`src/rtl/to_serial_stream.sv`:
```
// to_serial_stream: multi-channel parallel-to-serial converter.
// Each accepted word (NO_CH channels of BW_IN bits) is emitted as NO_CYC
// slices of BW_OUT bits per channel, all channels in lockstep. A one-word
// holding buffer lets back-to-back words stream out without a bubble.
// Words are zero-padded to NO_CYC*BW_OUT bits so padding lands in the last slice.
module to_serial_stream #(
  parameter int NO_CH     = 10,
  parameter int BW_IN     = 8,
  parameter int BW_OUT    = 2,
  parameter bit MSB_FIRST = 1'b0
) (
  input  logic                           clk,
  input  logic                           rst,
  input  logic                           vld_in,
  output logic                           rdy_in,
  input  logic [NO_CH-1:0][BW_IN-1:0]    data_in,
  output logic                           vld_out,
  input  logic                           rdy_out,
  output logic [NO_CH-1:0][BW_OUT-1:0]   data_out,
  output logic                           first_out,
  output logic                           last_out
);

  localparam int NO_CYC = (BW_IN + BW_OUT - 1) / BW_OUT;
  localparam int PW     = NO_CYC * BW_OUT;
  localparam int CW     = (NO_CYC > 1) ? $clog2(NO_CYC) : 1;
  localparam logic [CW-1:0] LAST_CNT = CW'(NO_CYC - 1);

  typedef logic [NO_CH-1:0][PW-1:0]    shift_t;
  typedef logic [NO_CH-1:0][BW_IN-1:0] word_t;

  // Place each channel word so that the padding zeros end up in the final slice.
  function automatic shift_t pad_word(input word_t w);
    shift_t p;
    p = '0;
    for (int c = 0; c < NO_CH; c++) begin
      if (MSB_FIRST) p[c][PW-1 -: BW_IN] = w[c];
      else           p[c][BW_IN-1:0]     = w[c];
    end
    return p;
  endfunction

  // Move the next slice into the output end of each channel's shift register.
  function automatic shift_t advance(input shift_t s);
    shift_t r;
    r = '0;
    for (int c = 0; c < NO_CH; c++) begin
      if (MSB_FIRST) r[c] = s[c] << BW_OUT;
      else           r[c] = s[c] >> BW_OUT;
    end
    return r;
  endfunction

  logic            active, active_n;
  logic [CW-1:0]   cnt, cnt_n;
  logic            hold_vld, hold_vld_n;
  word_t           hold_data, hold_data_n;
  shift_t          sh, sh_n;
  logic            accept, slice_hs;

  assign accept   = vld_in && rdy_in;
  assign slice_hs = active && rdy_out;

  // Next-state: advance on a slice handshake, refill from hold or input at word end.
  always_comb begin
    active_n    = active;
    cnt_n       = cnt;
    hold_vld_n  = hold_vld;
    hold_data_n = hold_data;
    sh_n        = sh;
    if (slice_hs && (cnt == LAST_CNT)) begin
      cnt_n = '0;
      if (hold_vld) begin
        sh_n       = pad_word(hold_data);
        hold_vld_n = 1'b0;
      end else if (accept) begin
        sh_n = pad_word(data_in);
      end else begin
        active_n = 1'b0;
      end
    end else begin
      if (slice_hs) begin
        sh_n  = advance(sh);
        cnt_n = cnt + CW'(1);
      end
      if (accept) begin
        if (!active) begin
          sh_n     = pad_word(data_in);
          active_n = 1'b1;
          cnt_n    = '0;
        end else begin
          hold_data_n = data_in;
          hold_vld_n  = 1'b1;
        end
      end
    end
  end

  // State registers; rdy_in is registered from the next hold state so it stays low in reset.
  always_ff @(posedge clk or negedge rst) begin
    if (!rst) begin
      active    <= 1'b0;
      cnt       <= '0;
      hold_vld  <= 1'b0;
      hold_data <= '0;
      sh        <= '0;
      rdy_in    <= 1'b0;
    end else begin
      active    <= active_n;
      cnt       <= cnt_n;
      hold_vld  <= hold_vld_n;
      hold_data <= hold_data_n;
      sh        <= sh_n;
      rdy_in    <= !hold_vld_n;
    end
  end

  // Present the slice sitting at the output end of each shift register.
  always_comb begin
    data_out = '0;
    for (int c = 0; c < NO_CH; c++) begin
      if (MSB_FIRST) data_out[c] = sh[c][PW-1 -: BW_OUT];
      else           data_out[c] = sh[c][BW_OUT-1:0];
    end
  end

  assign vld_out   = active;
  assign first_out = active && (cnt == '0);
  assign last_out  = active && (cnt == LAST_CNT);

endmodule
```
`config.mk`:
```
export PLATFORM = asap7
export DESIGN_NAME = to_serial_stream
export DESIGN_NICKNAME = d
export VERILOG_FILES = /design/src/rtl/to_serial_stream.sv
export SDC_FILE = /design/constraint.sdc
export NUM_CORES = 1
export LEC_CHECK = 0
export BUFFER_PORTS_ARGS = -buffer_cell BUFx2_ASAP7_75t_R
export CAP_MARGIN = 20
export CORE_UTILIZATION = 41
export CORNER = BC
export CTS_BUF_LIST = BUFx8_ASAP7_75t_R
export CTS_CLUSTER_SIZE = 14
export DETAILED_ROUTE_END_ITERATION = 16
export PLACE_DENSITY = 0.69
export SYNTH_ARGS = -nofsm -noshare
export SYNTH_HDL_FRONTEND = slang
export SYNTH_SLANG_ARGS = --single-unit
```
`constraint.sdc`:
```
# times in ps, capacitances in fF
create_clock -name clk -period 290 [get_ports clk]
set_input_delay 14.5 -clock clk [delete_from_list [all_inputs] [get_ports clk]]
set_output_delay 14.5 -clock clk [all_outputs]
set_load 0.5 [all_outputs]
```
==> results of run 1 <==
==> layout by cell type, fill, tap and decap left out, drive strengths merged <==
cell type	n
OA21	80
OR3	3
OR2	2
AND2	4
NOR2	17
BUF	310
AO32	49
DFFASRHQN	165
AO222	22
OAI21	46
AO22	48
INV	114
OA211	5
TIEHI	165
OR4	1
AO221	9
AOI21	2
AOI22	8
AND3	4
AO21	60
NAND2	132
==> logic make-up (layout without fill, tap and decap cells) <==
kind of cell / Yosys count / count (layout) / synth area share (%)
and+or+nand+nor: 163 / 163 / 11.4
buffers and inverters: 191 / 424 / 9.01
other: 1 / 165 / 0.0346
AOI/OAI and AO/OA: 329 / 329 / 30.0
DFF: 165 / 165 / 49.5
==> worst max-delay path, stage by stage (launching register included) <==
cell and delay [ps]:
DFFASRHQNx1 46, BUFx6f 36, NOR2x1 29, AO21x1 21, AO222x2 30, AO22x1 19
==> metrics by stage <==
step / area (um2) / cells / total power, W
after detailed placement: 140 / 1177 / 0.000702
after global placement: 140 / 1177 / 0.000702
after floorplan: 133 / 1013 / 0.000645
after global routing: 156 / 1374 / 0.00140
after CTS: 156 / 1373 / 0.00137
final: 156 / 1374 / 0.00136
==> worst max-delay path by stage <==
| stage | end | startpoint | cells past startpoint |
|---|---|---|---|
| 6_report | sh[44]$_DFFE_PN0P_ | hold_vld$_DFF_PN0_ | 5 |
| 5_1_grt | sh[67]$_DFFE_PN0P_ | cnt[1]$_DFF_PN0_ | 5 |
| 4_1_cts | sh[67]$_DFFE_PN0P_ | cnt[1]$_DFF_PN0_ | 5 |
| 3_5_place_dp | sh[66]$_DFFE_PN0P_ | cnt[1]$_DFF_PN0_ | 5 |
| 3_3_place_gp | sh[66]$_DFFE_PN0P_ | cnt[1]$_DFF_PN0_ | 5 |
| 2_1_floorplan | hold_data[40]$_DFFE_PN0P_ | cnt[0]$_DFF_PN0_ | 9 |
==> synth_stat cells, drive strengths merged <==
master / instances / share of area (%)
OA21: 80 / 6.5
INV: 99 / 3.4
AOI22: 8 / 0.92
OAI21: 46 / 4.2
AO32: 49 / 4.5
AO221: 9 / 1.0
BUF: 92 / 5.6
DFFASRHQN: 165 / 50
AO22: 48 / 5.0
NAND2: 132 / 9.1
OR4: 1 / 0.081
OA211: 5 / 0.46
AOI21: 2 / 0.18
OR3: 3 / 0.21
OR2: 2 / 0.21
AND3: 4 / 0.28
NOR2: 17 / 1.2
AO222: 22 / 3.0
TIEHI: 1 / 0.035
AO21: 60 / 4.2
AND2: 4 / 0.28
==> flip-flops by register name, summed over array words and instances (netlist names) <==
register,cells
data_out,20
sh,60
hold_data,80
cnt,2
vld_out,1
hold_vld,1
rdy_in,1
==> final cells by class <==
type,count,area [um2]
inverter,99,4.33
sequential,165,62.5
tap,128,3.73
clock buffer,17,2.97
tie,165,7.22
multi-input combinational,492,52.4
fill,1605,146
clock inverter,15,1.11
timing repair buffer,293,22.1
==> routing by layer <==
metal	routed length (um)	GRT usage, %
M6	0	0
M3	1350	17.4
M5	88	2.54
M7	0	0
M4	304	2.11
M2	1090	22.4
==> report_power, final <==
group	leakage, nW	internal (W)	switching (W)
registers	19.2	0.000610	0
clock network	3.34	0.000290	0.000336
logic	61.8	0.0000580	0.0000684
==> impl_metrics.env, run 1 <==
export IMPL_outcome="finished clean"
export IMPL_core_area_um2=302
export IMPL_cts_tree="built"
export IMPL_grt_max_degree=107
export IMPL_cts_sinks=165
export IMPL_r2r_end="sh[44]$_DFFE_PN0P_"
export IMPL_hold_slack_ps=1.14
export IMPL_clk_pin_slew_ps=18
export IMPL_cp_start_kind="register"
export IMPL_whs_path_depth=4
export IMPL_start_util_pct=41.8
export IMPL_clk_latency_ps=51
export IMPL_worst_hold_startpoint="data_in[32]"
export IMPL_hpwl_um=1690
export IMPL_cts_setup_buffers=0
export IMPL_cts_root_buf="BUFx8"
export IMPL_power_density_mw_per_mm2=8700
export IMPL_io_buffers=107
export IMPL_finalHoldViolCount=0
export IMPL_tightest_slew_ps=279
export IMPL_fin_crit_ps=269
export IMPL_final_util_pct=51.7
export IMPL_r2r_cells=5
export IMPL_slew_violations=0
export IMPL_ir_drop_v=0.00354
export IMPL_grt_pass1_wl_um=4470
export IMPL_yosysWarnings=1
export IMPL_slew_headroom_pct=12.7
export IMPL_die_w_um=19.5
export IMPL_antenna_cells=0
export IMPL_clock_path_buffers=2
export IMPL_area_growth_pct=23.9
export IMPL_h_tree_depth=4
export IMPL_layout_setup_ws_ps=20.9
export IMPL_layout_drive_gt1_share_pct=35.1
export IMPL_cp_arrival_ps=313
export IMPL_syn_area_per_cell_um2=0.149
export IMPL_rsz0062_at_grt="false"
export IMPL_final_nets=1317
export IMPL_drt_wirelength_per_cell_um=2.06
export IMPL_finalCritPeriodShare_pct=92.8
export IMPL_setup_violations_final=0
export IMPL_worst_r2r_startpoint="hold_vld$_DFF_PN0_"
export IMPL_drv_cap=0
export IMPL_drc=0
export IMPL_ys_types=25
export IMPL_p_leak_nw=84.3
export IMPL_cts_buffers=17
export IMPL_worstHoldEndpoint="data_out[8]$_DFFE_PN0P_"
export IMPL_ctsHoldBuffers=164
export IMPL_fmax_ghz=3.72
export IMPL_hold_class="input port to register"
export IMPL_io_pins=108
export IMPL_path_class="register to register"
export IMPL_ys_seq_area_share_pct=49.5
export IMPL_first_global_vias=8715
export IMPL_core_rowCount=64
export IMPL_vias_per_cell=7.08
export IMPL_dieHeight_um=19.5
export IMPL_dr_pass1_iters=4
export IMPL_drt_iter0_markers=296
export IMPL_critPathMaxFanout=106
export IMPL_ys_ff_latch=165
export IMPL_ff2ff_setup_slack_ps=21
export IMPL_gp_congestion=0.526
export IMPL_routed_wl_um=2830
export IMPL_cp_end_kind="register"
export IMPL_synthCells=849
export IMPL_globalRouteOverflowTotal=0
export IMPL_grt_util_all_layers_pct=9.05
export IMPL_syn_area_um2=126
export IMPL_cts_resized=0
export IMPL_fin_worst_skew_ps=4.01
export IMPL_setup_tns_ps=0
export IMPL_drtAntennaViolNets=0
export IMPL_die_area_um2=382
export IMPL_pre_cts_ws_ps=25.3
export IMPL_worstPathRequired_ps=334
export IMPL_vias=9730
Note: power is estimated with default switching activity, not from simulation.
==> run 2: changes to the inputs <==
--- a/config.mk
+++ b/config.mk
@@ -12,7 +12,8 @@
 export CTS_BUF_LIST = BUFx8_ASAP7_75t_R
 export CTS_CLUSTER_SIZE = 14
 export DETAILED_ROUTE_END_ITERATION = 16
-export PLACE_DENSITY = 0.69
+export GPL_ROUTABILITY_DRIVEN = 0
+export PLACE_DENSITY = 0.71
 export SYNTH_ARGS = -nofsm -noshare
 export SYNTH_HDL_FRONTEND = slang
 export SYNTH_SLANG_ARGS = --single-unit
==> run 2 against run 1 <==
- non-clock buffer count up 17
- via count up 1.0%
- final area up 1.3%
- sequential cell count unchanged
- setup slack worse by 3.1 ps
- sequential share of layout area down 0.53 points
- critical path type unchanged
==> impl_metrics.env, run 2 (same netlist as run 1, synthesis figures left out) <==
export IMPL_outcome="finished clean"
export IMPL_dp_cells=1179
export IMPL_layout_cells_non_filler=1391
export IMPL_grt_util_all_layers_pct=9.26
export IMPL_fmax_ghz=3.67
export IMPL_clock_path_buffers=2
export IMPL_worstPathRequired_ps=335
export IMPL_vias_per_cell=7.06
export IMPL_final_nets=1334
export IMPL_drt_wirelength_per_cell_um=2.07
export IMPL_cts_root_buf="BUFx8"
export IMPL_max_stage_delay_ps=59
export IMPL_ctsHoldBuffers=180
export IMPL_rsz0062_at_grt="false"
export IMPL_hpwl_um=1760
export IMPL_layout_cells_most_common_list="BUFx2, DFFASRHQNx1, TIEHIx1"
export IMPL_cts_setup_buffers=0
export IMPL_start_util_pct=41.8
export IMPL_wl_m2_um=1090
export IMPL_cp_arrival_ps=317
export IMPL_dr_wl_m3_um=1410
export IMPL_setup_violations_final=0
export IMPL_m4WireLength_um=312
export IMPL_drtAntennaViolNets=0
export IMPL_core_rowCount=64
export IMPL_cts_buffers=17
export IMPL_finalCritPeriodShare_pct=93.9
export IMPL_slew_headroom_pct=36.7
export IMPL_tightest_slew_ps=203
export IMPL_critPathMaxFanout=33
export IMPL_io_pins=108
export IMPL_finalHoldViolCount=0
export IMPL_drc=0
export IMPL_highest_layer="M5"
export IMPL_mostFrequentLayoutCell="BUFx2"
export IMPL_p_leak_nw=86.8
export IMPL_cp_start_kind="register"
export IMPL_path_buf_inv=1
export IMPL_largest_reg_flops=80
export IMPL_cts_sinks=165
export IMPL_path_class="register to register"
export IMPL_cpMaxStageDelayCell="DFFASRHQNx1"
export IMPL_clk_latency_ps=51
export IMPL_first_global_vias=9004
export IMPL_ir_drop_v=0.00434
export IMPL_h_tree_depth=4
export IMPL_die_area_um2=382
export IMPL_routed_wl_um=2890
export IMPL_grt_max_degree=107
export IMPL_setup_tns_ps=0
export IMPL_worstPathCellList="OR2x2 -> OR4x1 -> OR2x6 -> BUFx3 -> OA211x2 -> AO21x1"
export IMPL_cts_tree="built"
export IMPL_cp_end_kind="register"
export IMPL_core_area_um2=302
export IMPL_critical_path_top_delay_family="simple AND/OR/NAND/NOR gates"
export IMPL_fin_worst_skew_ps=4.17
export IMPL_drt_iter0_markers=293
export IMPL_dieHeight_um=19.5
export IMPL_die_w_um=19.5
export IMPL_globalRouteOverflowTotal=0
export IMPL_grt_pass1_wl_um=4570
export IMPL_dr_pass1_iters=4
export IMPL_hold_slack_ps=2.60
export IMPL_cts_resized=0
export IMPL_fin_crit_ps=272
export IMPL_area_growth_pct=25.5
export IMPL_vias=9827
export IMPL_hold_class="input port to register"
export IMPL_slew_violations=0
export IMPL_antenna_cells=0
export IMPL_p_total_w=0.00140
export IMPL_layout_drive_gt1_share_pct=36.2
export IMPL_io_buffers=107
export IMPL_top_register="hold_data"
export IMPL_drv_cap=0
export IMPL_power_density_mw_per_mm2=8830
export IMPL_clk_pin_slew_ps=17
-- run 2: cell types whose count changed in the layout (fill, tap and decap cells not counted), moves of 2 or more --
cell / delta
BUFx2: +15
BUFx6f: +6
BUFx3: -4
INVx1: -3
INVx3: +2
INVx4: -2
INVx5: +2
-- run 2: report_power, final --
group	switching [W]	leakage [nW]	total (W)	internal, W
clock	0.000353	3.63	0.000662	0.000310
combinational	0.0000694	64.0	0.000129	0.0000599
sequential	0	19.2	0.000609	0.000609
total	0.000422	86.8	0.00140	0.000978
-- run 2: cell type report --
class	count	area [um2]
Multi-Input combinational cell	492	52.4
Timing Repair Buffer	310	23.7
Tie cell	165	7.22
Sequential cell	165	62.5
Inverter	99	4.33
Fill cell	1545	144
Clock buffer	18	3.15
Clock inverter	14	1.41
Tap cell	128	3.73
-- run 2: stage by stage --
stage | setup WS [ps] | utilization (%) | cell area, um2
detailed placement | 34.0 | 46.6 | 141
finish | 17.7 | 52.4 | 158
CTS | 30.0 | 52.4 | 158
floorplan | 70.6 | - | 133
global placement | 35.8 | 46.5 | 141
global route | 21.3 | 52.4 | 158
-- run 2: metal layers --
layer / up-vias / track usage, %
M1: 3584 / -
M2: 5490 / 22.4
M3: 686 / 18.4
M4: 67 / 2.43
M5: 0 / 2.09
M6: 0 / 0
M7: - / 0
-- run 2: tightest hold or removal path, stage by stage --
cell,delay (ps)
BUFx2,10
BUFx2,13
BUFx2,13
OA21x2,16
-- run 2: worst paths after layout --
path	to	slack, ps	depth (start not counted)	start
max	data_out[19]$_DFFE_PN0P_	18	6	cnt[0]$_DFF_PN0_
min	hold_data[3]$_DFFE_PN0P_	3	4	data_in[3]
max reg2reg	data_out[19]$_DFFE_PN0P_	18	6	cnt[0]$_DFF_PN0_
min reg2reg	sh[69]$_DFFE_PN0P_	39	1	sh[69]$_DFFE_PN0P_
max in group asynchronous	hold_data[40]$_DFFE_PN0P_	213	5	rst
min in group asynchronous	sh[23]$_DFFE_PN0P_	6	4	rst
